### config.mk
export PLATFORM = ihp-sg13g2
export DESIGN_NAME = tdm_demux_4bit
export DESIGN_NICKNAME = d
export VERILOG_FILES = /design/src/rtl/tdm_pkg.sv /design/src/rtl/tdm_demux_4bit_lane_wr_decode.sv /design/src/rtl/tdm_demux_4bit.sv
export SDC_FILE = /design/constraint.sdc
export NUM_CORES = 1
export LEC_CHECK = 0
export BUFFER_PORTS_ARGS = -buffer_cell sg13g2_buf_2
export CORE_AREA = 20 20 83 86
export DETAILED_ROUTE_END_ITERATION = 16
export DIE_AREA = 0 0 103 106
export PLACE_DENSITY = 0.73
export SLEW_MARGIN = 20
export SYNTH_ARGS = -nofsm -noshare
export SYNTH_HDL_FRONTEND = slang
export SYNTH_SLANG_ARGS = --single-unit
### constraint.sdc
create_clock -name clk -period 2.85 [get_ports clk]
set_input_delay 0.285 -clock clk [delete_from_list [all_inputs] [get_ports clk]]
set_output_delay 0.285 -clock clk [all_outputs]
set_load 0.1 [all_outputs]
### src/rtl/tdm_pkg.sv
// Shared definitions for the 4-lane TDM link (transmit serializer and receive demux).
package tdm_pkg;

  localparam int TDM_LANES = 4;
  localparam int TDM_SEL_W = $clog2(TDM_LANES);
  localparam int TDM_CNT_W = 8;

  // Index of the final lane in a frame for the default lane count.
  localparam logic [TDM_SEL_W-1:0] LANE_LAST = TDM_SEL_W'(TDM_LANES - 1);

  typedef enum logic [1:0] {
    IDLE    = 2'd0,
    COLLECT = 2'd1,
    FULL    = 2'd2
  } tdm_state_e;

endpackage

### src/rtl/tdm_demux_4bit_lane_wr_decode.sv
// Lane write-enable decoder: turns a lane index plus a write strobe into a one-hot enable.
module lane_wr_decode #(
  parameter int LANES = 4,
  parameter int SEL_W = $clog2(LANES)
) (
  input  logic [SEL_W-1:0] lane_i,
  input  logic             wr_i,
  output logic [LANES-1:0] wr_en_o
);

  // Demultiplex the strobe onto the selected lane.
  always_comb begin
    // NOTE: the default assignment first guarantees every bit is driven on every path, so no latch.
    wr_en_o = '0;
    if (wr_i) begin
      wr_en_o[lane_i] = 1'b1;
    end
  end

endmodule

### src/rtl/tdm_demux_4bit.sv
// Receive side of the 4-lane TDM link: rebuilds a LANES-bit word from a serial
// beat stream (one bit per lane, lane 0 flagged by s_sof) and presents it on a
// valid/ready output slot, with framing-error pulses and a delivered-word counter.
module tdm_demux_4bit
  import tdm_pkg::*;
#(
  parameter int LANES = TDM_LANES,
  parameter int SEL_W = $clog2(LANES),
  parameter int CNT_W = TDM_CNT_W
) (
  input  logic             clk,
  input  logic             rst,
  input  logic             s_bit,
  input  logic             s_valid,
  input  logic             s_sof,
  output logic             s_ready,
  output logic [LANES-1:0] m_data,
  output logic             m_valid,
  input  logic             m_ready,
  output logic             sync_err,
  output logic [CNT_W-1:0] frame_cnt
);

  localparam logic [SEL_W-1:0] LastLane = SEL_W'(LANES - 1);

  tdm_state_e       state_q;
  logic [SEL_W-1:0] lane_q;
  logic [LANES-1:0] asm_q;
  logic [LANES-1:0] asm_d;
  logic [LANES-1:0] m_data_q;
  logic             m_valid_q;
  logic             sync_err_q;
  logic [CNT_W-1:0] frame_cnt_q;

  logic             accept;
  logic             drain;
  logic             wr_stb;
  logic [SEL_W-1:0] wr_sel;
  logic [LANES-1:0] wr_en;

  assign s_ready = (state_q != FULL);
  assign accept  = s_valid && s_ready;
  assign drain   = m_valid_q && m_ready;

  // A SOF beat always lands in lane 0; otherwise the current lane counter selects.
  assign wr_sel = s_sof ? '0 : lane_q;
  assign wr_stb = accept && ((state_q == IDLE && s_sof) || (state_q == COLLECT));

  lane_wr_decode #(
    .LANES (LANES),
    .SEL_W (SEL_W)
  ) u_lane_wr_decode (
    .lane_i  (wr_sel),
    .wr_i    (wr_stb),
    .wr_en_o (wr_en)
  );

  // Next assembly word: enabled lane takes the incoming bit, others keep stale values.
  always_comb begin
    asm_d = asm_q;
    for (int k = 0; k < LANES; k++) begin
      if (wr_en[k]) asm_d[k] = s_bit;
    end
  end

  // Framing FSM, assembly register, output slot and delivered-word counter.
  always_ff @(posedge clk) begin
    if (rst) begin
      state_q     <= IDLE;
      lane_q      <= '0;
      asm_q       <= '0;
      m_data_q    <= '0;
      m_valid_q   <= 1'b0;
      sync_err_q  <= 1'b0;
      frame_cnt_q <= '0;
    end else begin
      sync_err_q <= 1'b0;
      asm_q      <= asm_d;

      if (drain) begin
        frame_cnt_q <= frame_cnt_q + CNT_W'(1);
        m_valid_q   <= 1'b0;
      end

      // NOTE: later non-blocking assignments in this block win, so a load below overrides the drain clear above.
      case (state_q)
        IDLE: begin
          if (accept) begin
            if (s_sof) begin
              lane_q  <= SEL_W'(1);
              state_q <= COLLECT;
            end else begin
              sync_err_q <= 1'b1;
            end
          end
        end

        COLLECT: begin
          if (accept) begin
            if (s_sof) begin
              sync_err_q <= 1'b1;
              lane_q     <= SEL_W'(1);
            end else if (lane_q == LastLane) begin
              lane_q <= '0;
              if (!m_valid_q || m_ready) begin
                m_data_q  <= asm_d;
                m_valid_q <= 1'b1;
                state_q   <= IDLE;
              end else begin
                state_q <= FULL;
              end
            end else begin
              lane_q <= lane_q + SEL_W'(1);
            end
          end
        end

        FULL: begin
          if (drain) begin
            m_data_q  <= asm_q;
            m_valid_q <= 1'b1;
            state_q   <= IDLE;
          end
        end

        default: state_q <= IDLE;
      endcase
    end
  end

  assign m_data    = m_data_q;
  assign m_valid   = m_valid_q;
  assign sync_err  = sync_err_q;
  assign frame_cnt = frame_cnt_q;

endmodule

==> qor.csv, run 1 <==
metric;value;unit
outcome;completed;
hp-class;input pin to register;
cap_violations;0;
p_leak;97.9;nW
dieWidth;103;um
finClkSkew;0.0113;ns
cpMostUsedCell;nand2b_1;
hold_buffers;0;
cts_buffer_depth;2;
insertion_delay;0.20;ns
cts_setup_buffers;0;
nets;162;
grtUsageTotal;4.37;%
post-dp-hpwl;2.51;mm
r2r_slack;1.69;ns
io_pins;21;
drive_above_1_share;16.7;%
rsz0062_at_grt;false;
dpl.cell_count;149;
core.rowCount;16;
routed_wl;3.18;mm
crit_fanout;8;
num_vias;811;
setup.worst_path.start_class;register;
wl_metal2;1.79;mm
grt_pass1_vias;833;
num_tap_cells;0;
critPathBufInv;0;
port_buffers;20;
cp.depth;5;
cp-startpoint;state_q[0];
cts_htree_levels;2;
cts.sinks;22;
ys_warn_count;1;
fmax;0.865;GHz
place_ws;1.61;ns
cts_tree;built;
cp.required;2.93;ns
dr.first_iter.drc_count;97;
p_per_area;243;nW/um2
overflow;0;
critPathArrivalTime;1.23;ns
ant_nets;0;
reg2reg_to;m_data[2];
finalHoldViolCount;0;
stdcell_area;2300;um2
crit_chain;nand3b_1 -> nand2b_1 -> a22oi_1 -> nand2b_1 -> a21oi_1;
dpl_cell_area;2250;um2
numCtsBuffers;5;
clkTransAtPathRegs;0.07;ns
fin_hold_ws;0.261;ns
synth.avg_cell_area;17.6;um2
reg2reg_depth;5;
path_class;register to register;
slowest_delay;0.27;ns
holdPathStages;2;
die-area;10900;um2
cts_root_buffer;buf_2;
relSlewSlack;88.6;%
metal4_length;28;um
antenna_found_initial;0;
timing.setup.tns;0;ns
ir_worst_vdd;0.00283;V
globalplace.congestion;0.520;
fin_util;61.0;%
drv_slew;0;
n_antenna_cell;0;
grt_max_degree;9;
cpMaxStageDelayCell;dfrbpq_1;
drc;0;
post_drt_wl_per_cell;20.4;um
syn_area;1920;um2
start_util;50.9;%
ys_seq_area_share;56.1;%
area_delta_synth_final;19.8;%
cts_resized;0;
netlist_instances;109;
post-route-period-util;40.6;%
critical_path.endpoint;m_data[2];
setup_viol;0;
period_minus_slack;1.16;ns
finalNonFillerCells;156;
end_kind;register;
worst_pin_slew;0.285;ns
drtPass1Iterations;5;
critPathTopFamily;simple AND/OR/NAND/NOR gates;
die_h;106;um
r2r-start;state_q[0];
fin_ws;1.69;ns
yosysUniqueCellTypes;26;
total_power;559;uW
ys_seq_elements;22;
grt_pass1_wl;5.04;mm
drv_fanout;0;
fp.coreArea;3770;um2
wl_metal3;1.36;mm
vias_per_cell;5.20;
==> flip-flops by register name, summed over array words and instances, names as in the netlist <==
signal / flops
asm_q: 4
m_data: 4
m_valid: 1
state_q: 2
frame_cnt: 8
lane_q: 2
sync_err: 1
==> per-layer routing <==
| layer | track usage, % | part of all wire, % | vias to the layer above |
|---|---|---|---|
| Metal3 | 6.62 | 43 | 8 |
| Metal1 | - | - | 457 |
| Metal2 | 11.6 | 56 | 346 |
| Metal5 | 0 | 0 | - |
| Metal4 | 0 | 0.88 | 0 |
==> layout by cell type (no fill, tap or decap), types with 3 or more instances in the layout <==
cell type / netlist / routed
nand2b_1: 8 / 8
nor2_1: 16 / 16
nand2_1: 7 / 7
dfrbpq_1: 22 / 22
nor3_1: 3 / 3
nand3_1: 6 / 6
inv_1: 3 / 5
mux2_1: 3 / 3
o21ai_1: 5 / 5
xor2_1: 7 / 7
buf_2: 1 / 25
tiehi: 1 / 22
nor2b_1: 4 / 4
a21oi_1: 5 / 5
and2_1: 3 / 3
==> cell usage after synthesis (all sizes together) <==
library cell / number / area, um2
a21o: 1 / 12.7
a21oi: 5 / 45.4
a221oi: 1 / 14.5
a22oi: 2 / 21.7
and2: 3 / 27.2
and4: 2 / 30.8
buf: 3 / 23.6
dfrbpq: 22 / 1080
inv: 3 / 16.3
mux2: 3 / 54.4
nand2: 7 / 50.8
nand2b: 8 / 72.6
nand3: 6 / 54.4
nand3b: 2 / 25.4
nand4: 1 / 10.9
nor2: 16 / 116
nor2b: 4 / 36.3
nor3: 3 / 27.2
nor4: 1 / 10.9
o21ai: 5 / 45.4
or2: 1 / 9.07
tiehi: 1 / 7.26
xnor2: 2 / 29.0
xor2: 7 / 102
==> cell type report <==
| cell class | count | area, um2 |
|---|---|---|
| inverters | 3 | 16.3 |
| multi-input cells | 80 | 797 |
| repair buffers | 22 | 196 |
| clock buffers | 5 | 45.4 |
| fillers | 215 | 1470 |
| clock inverters | 2 | 10.9 |
| flip-flops and latches | 22 | 1080 |
| tie cells | 22 | 160 |
==> worst min-delay path by stage <==
stage                    start         end  slack (ns)
finish                     rst  state_q[0]        0.26
global route               rst  state_q[0]        0.25
CTS                        rst  state_q[0]        0.25
detailed placement  state_q[1]  state_q[0]        0.29
global placement    state_q[1]  state_q[0]        0.29
floorplan           state_q[1]  state_q[0]        0.27
==> power by group <==
| group | switching, mW | internal [mW] |
|---|---|---|
| clock | 0.0669 | 0.0373 |
| sequential | 0.00298 | 0.420 |
| combinational | 0.0222 | 0.00940 |
==> cells by family (layout without fill, tap and decap cells) <==
group	after synthesis	count (layout)	synth area share, %
simple gates	54	54	24.6
mux	3	3	2.83
other cells	1	22	0.378
compound gates	14	14	7.27
buf+inv	6	32	2.08
flops	22	22	56.1
xor+xnor	9	9	6.80
Power figures use the tool's default switching activity.
==> inputs of run 2 (changes only) <==
CORE_AREA = not set   (was 20 20 83 86)
CORE_MARGIN = 20   (was not set)
CORE_UTILIZATION = 49   (was not set)
DIE_AREA = not set   (was 0 0 103 106)
PLACE_DENSITY = 0.76   (was 0.73)
clock period = 1 ns   (was 2.85 ns; I/O delays follow)
==> qor.csv, run 2 (synthesis results as in run 1) <==
metric;value;unit;change
drc;0;;unchanged
critPathArrivalTime;1.10;ns;-0.13 ns
fmax;0.995;GHz;+15%
timing.setup.tns;-0.00453;ns;-0.00453 ns
nets;179;;+10%
outcome;complete, but fails checks;;
cts.sinks;22;;unchanged
critPathBufInv;1;;+1
start_util;54.3;%;+3.4 points
cpMaxStageDelayCell;dfrbpq_2;;
port_buffers;20;;unchanged
p_int;1.35;mW;+190%
largest_reg_flops;8;;unchanged
area_delta_synth_final;30.0;%;
hp-class;input pin to register;;
final_cell_mix;24 x buf_2, 22 x tiehi, 19 x buf_1, 16 x nor2_1, 15 x dfrbpq_1;;
die_h;103;um;-3.2%
post-route-period-util;100;%;+60 points
antenna_found_initial;0;;unchanged
critical_path.endpoint;m_data[0];;
crit_fanout;8;;unchanged
power_switching;264;uW;+190%
critPathTopFamily;simple AND/OR/NAND/NOR gates;;
drv_slew;0;;unchanged
p_clk_share;18.8;%;about the same
p_sw_share;16.3;%;-0.15 points
cp-startpoint;state_q[0];;
drtPass1Iterations;4;;-1
cts_buffer_depth;2;;unchanged
n_antenna_cell;0;;unchanged
grt_pass1_vias;924;;+11%
hold_buffers;0;;unchanged
ir_worst_vdd;0.00519;V;+83%
cts_htree_levels;2;;unchanged
setup_viol;1;;+1
num_vias;893;;+10%
ant_nets;0;;unchanged
combPwrFrac;6.6;%;+0.9 points
dr.first_iter.drc_count;94;;-3.1%
num_tap_cells;0;;unchanged
dieWidth;103;um;-0.37%
post_drt_wl_per_cell;19.9;um;-2.5%
finalHoldViolCount;0;;unchanged
rsz0062_at_grt;true;;
finClkSkew;0.00783;ns;-0.00347 ns
p_seq_share;74.6;%;-1.1 points
drive_above_1_share;21.8;%;+5.2 points
path_class;register to register;;
relSlewSlack;91.2;%;+2.6 points
drv_fanout;0;;unchanged
post-dp-hpwl;2.58;mm;+2.7%
r2r_slack;-0.005;ns;-1.70 ns
wl_metal2;1.86;mm;+4.0%
cap_violations;0;;unchanged
crit_chain;nand3b_1 -> nand2b_1 -> a22oi_1 -> buf_8 -> nand3_1 -> nor2b_1;;
io_pins;21;;unchanged
core.rowCount;15;;-1
cts_root_buffer;buf_2;;
overflow;0;;unchanged
grt_pass1_wl;5.46;mm;+8.3%
wl_metal3;1.41;mm;+3.8%
insertion_delay;0.20;ns;about the same
grtUsageTotal;4.74;%;+0.37 points
slowest_delay;0.22;ns;-0.05 ns
fp.coreArea;3540;um2;-6.2%
die-area;10500;um2;-3.5%
numCtsBuffers;5;;unchanged
cp.depth;6;;+1
end_kind;register;;
cts_tree;built;;
grt_max_degree;9;;unchanged
setup.worst_path.start_class;register;;
reg2reg_to;m_data[0];;
reg2reg_depth;6;;+1
p_leak;74.9;nW;-23%
r2r-start;state_q[0];;
period_minus_slack;1.00;ns;-0.152 ns
routed_wl;3.46;mm;+8.8%
total_power;1.62;mW;+190%
fin_ws;-0.00453;ns;-1.70 ns
clkTransAtPathRegs;0.07;ns;about the same
vias_per_cell;5.13;;-1.3%
cp.required;1.09;ns;-1.84 ns
metal4_length;154;um;+450%
failed_checks;setup timing;;
worst_pin_slew;0.220;ns;-0.0655 ns
p_per_area;647;nW/um2;+170%
globalplace.congestion;0.515;;-1.1%
final_common_cell;buf_2;;
[run 2: changes by cell type in the layout (fill, tap and decap cells not counted)]
cell / previous run / this run
and4_1: 1 / 0
buf_2: 25 / 24
a21oi_1: 5 / 4
and4_2: 1 / 2
nor4_1: 1 / 0
nor2b_2: 0 / 1
dfrbpq_2: 0 / 7
nor2b_1: 4 / 3
buf_1: 2 / 19
nor4_2: 0 / 1
dfrbpq_1: 22 / 15
buf_8: 0 / 2
a21oi_2: 0 / 1
[run 2: layer usage]
metal   share of wire (%)  track usage [%]  vias up
Metal1                  -                -      493
Metal2                 54             12.3      373
Metal3                 41             7.35       24
Metal4                4.5                0        3
Metal5               0.87                0        -
[run 2: worst reg2reg max path, stage delays in order, from the launching register on]
cell and delay [ns]:
dfrbpq_2 0.22, nand3b_1 0.16, nand2b_1 0.12, a22oi_1 0.12, buf_8 0.11, nand3_1 0.07
nor2b_1 0.08
[run 2: power groups by stage]
stage,registers [mW],clock network (mW),logic (mW)
4_1_cts,1.20,0.321,0.101
2_1_floorplan,1.25,0,0.0447
5_1_grt,1.20,0.349,0.117
6_report,1.21,0.304,0.107
3_3_place_gp,1.23,0,0.0952
3_5_place_dp,1.23,0,0.0971
[run 2: worst min-delay path by stage]
stage                     from    endpoint  slack (ns)  depth (start not counted)
finish                     rst     m_valid        0.08                          2
global route               rst     m_valid        0.06                          2
CTS                        rst     m_valid        0.06                          2
detailed placement  state_q[1]  state_q[0]        0.28                          1
global placement    state_q[1]  state_q[0]        0.27                          1
floorplan              m_ready  state_q[1]        0.19                          1
[run 2: what timing repair did]
| action | in CTS | in global routing |
|---|---|---|
| endpoints found under the setup margin | 5 | 10 |
| pin swaps | 3 | 7 |
| setup buffers | 3 | 4 |
| resized for setup | 0 | 9 |
[run 2: area by class of cell]
cell class | instances | area (um2)
clock inverters | 2 | 10.9
inverters | 3 | 16.3
multi-input cells | 80 | 818
tie cells | 22 | 160
clock buffers | 6 | 52.6
repair buffers | 39 | 350
flip-flops and latches | 22 | 1090
fillers | 178 | 1040
[run 2: metrics by stage]
step | hold slack, ns | worst slack, ns | utilization (%) | cell area (um2) | std cells
after CTS | 0.0644 | 0.00351 | 68.6 | 2430 | 170
after detailed placement | 0.278 | -0.00942 | 66.2 | 2340 | 159
after global routing | 0.0602 | -0.111 | 70.6 | 2500 | 174
after global placement | 0.265 | 0.0298 | 66.2 | 2340 | 159
final | 0.0803 | -0.00453 | 70.6 | 2500 | 174
after floorplan | 0.190 | -0.369 | - | 2080 | 130
==> inputs of run 3 (changes only) <==
ABC_CLOCK_PERIOD_IN_PS = 1000   (was not set)
SKIP_LAST_GASP = 1   (was not set)
==> qor.csv, run 3 (synthesis results as in run 1) <==
metric;value;unit;change
vias_per_cell;5.14;;+0.11%
relSlewSlack;91.2;%;unchanged
cts_htree_levels;2;;unchanged
p_clk_share;18.9;%;about the same
cp.required;1.10;ns;about the same
num_tap_cells;0;;unchanged
final_cell_mix;25 x buf_2, 22 x tiehi, 18 x buf_1, 16 x nor2_1, 15 x dfrbpq_1;;
rsz0062_at_grt;true;;
path_class;register to register;;
clkTransAtPathRegs;0.07;ns;about the same
power_switching;267;uW;+0.96%
n_antenna_cell;0;;unchanged
setup.worst_path.start_class;register;;
start_util;54.3;%;unchanged
globalplace.congestion;0.515;;unchanged
dpl.cell_count;159;;unchanged
fmax;0.990;GHz;-0.51%
outcome;complete, but fails checks;;
p_int;1.35;mW;about the same
overflow;0;;unchanged
cts_root_buffer;buf_2;;
crit_chain;nand3b_1 -> nand2b_1 -> a22oi_1 -> buf_8 -> nand3_1 -> nor2b_1;;
routed_wl;3.46;mm;about the same
worst_pin_slew;0.220;ns;-0.000000238 ns
drive_above_1_share;22.4;%;+0.57 points
grt_max_degree;9;;unchanged
grt_pass1_vias;924;;unchanged
die-area;10500;um2;unchanged
failed_checks;setup timing;;
post_drt_wl_per_cell;19.9;um;about the same
ant_nets;0;;unchanged
cpMaxStageDelayCell;dfrbpq_2;;
dr.first_iter.drc_count;103;;+9.6%
dieWidth;103;um;unchanged
die_h;103;um;unchanged
crit_fanout;8;;unchanged
antenna_found_initial;0;;unchanged
period_minus_slack;1.01;ns;+0.00518 ns
ir_worst_vdd;0.00518;V;about the same
nets;179;;unchanged
post-dp-hpwl;2.58;mm;unchanged
core.rowCount;15;;unchanged
drtPass1Iterations;4;;unchanged
drc;0;;unchanged
setup_viol;1;;unchanged
final_common_cell;buf_2;;
cap_violations;0;;unchanged
hp-class;input pin to register;;
fp.coreArea;3540;um2;unchanged
post-route-period-util;101;%;+0.52 points
fin_ws;-0.00971;ns;-0.00518 ns
cts_buffer_depth;2;;unchanged
grtUsageTotal;4.74;%;unchanged
end_kind;register;;
port_buffers;20;;unchanged
combPwrFrac;6.6;%;about the same
drv_slew;0;;unchanged
finalHoldViolCount;0;;unchanged
num_vias;894;;+0.11%
hold_buffers;0;;unchanged
p_per_area;650;nW/um2;+0.44%
cts_tree;built;;
finalNonFillerCells;174;;unchanged
drv_fanout;0;;unchanged
p_seq_share;74.5;%;about the same
largest_reg_flops;8;;unchanged
area_delta_synth_final;29.7;%;
finClkSkew;0.00799;ns;+0.000158 ns
numCtsBuffers;5;;unchanged
cts.sinks;22;;unchanged
p_sw_share;16.5;%;+0.13 points
critPathArrivalTime;1.11;ns;about the same
slowest_delay;0.22;ns;about the same
fin_hold_ws;0.0780;ns;-0.00232 ns
grt_pass1_wl;5.46;mm;unchanged
place_ws;-0.00942;ns;unchanged
io_pins;21;;unchanged
fin_util;70.4;%;-0.21 points
insertion_delay;0.20;ns;about the same
p_leak;75.1;nW;+0.24%
timing.setup.tns;-0.00971;ns;-0.00518 ns
-- run 3: changes by cell type in the layout (fill, tap and decap cells not counted) --
cell and change:
buf_4 +1, buf_2 +1, buf_1 -1, buf_8 -1
-- run 3: metrics by stage --
| step | area [um2] | power, mW |
|---|---|---|
| finish | 2490 | 1.62 |
| global placement | 2340 | 1.32 |
| CTS | 2430 | 1.63 |
| floorplan | 2080 | 1.29 |
| detailed placement | 2340 | 1.33 |
| global route | 2490 | 1.67 |
-- run 3: cell type report --
| type | instances | area, um2 |
|---|---|---|
| Sequential cell | 22 | 1090 |
| Fill cell | 179 | 1050 |
| Multi-Input combinational cell | 80 | 818 |
| Timing Repair Buffer | 39 | 343 |
| Tie cell | 22 | 160 |
| Clock buffer | 6 | 52.6 |
| Inverter | 3 | 16.3 |
| Clock inverter | 2 | 10.9 |
-- run 3: final timing paths --
path | from | end | slack [ns] | cells after the start
setup / recovery | state_q[0] | m_data[0] | -0.01 | 6
hold / removal | rst | m_valid | 0.08 | 2
setup reg to reg | state_q[0] | m_data[0] | -0.01 | 6
hold reg to reg | state_q[1] | state_q[0] | 0.27 | 1
-- run 3: power groups by stage --
stage          registers [mW]  clock network (mW)  logic [mW]
2_1_floorplan            1.25                   0      0.0447
3_3_place_gp             1.23                   0      0.0952
3_5_place_dp             1.23                   0      0.0971
4_1_cts                  1.20               0.321       0.101
5_1_grt                  1.20               0.349       0.117
6_report                 1.21               0.306       0.107
-- run 3: worst max-delay path: cells and delay by family (launching register included) --
| kind | cells | cell delay (ns) |
|---|---|---|
| AOI/OAI and AO/OA | 1 | 0.11 |
| buffers and inverters | 1 | 0.11 |
| DFF | 1 | 0.22 |
| and+or+nand+nor | 4 | 0.46 |
-- run 3: routing by layer --
metal | global-route usage (%) | share of wire (%) | vias up | wire (um)
Metal5 | 0 | 0.35 | - | 12
Metal4 | 0 | 2.8 | 3 | 96
Metal3 | 7.35 | 41 | 24 | 1410
Metal2 | 12.3 | 56 | 374 | 1940
Metal1 | - | - | 493 | -
-- run 3: timing repair --
action                                  4_1_cts  5_1_grt
setup buffers                                 3        4
endpoints found under the setup margin        5       10
pin swaps                                     2        7
gates resized for setup                       0        9
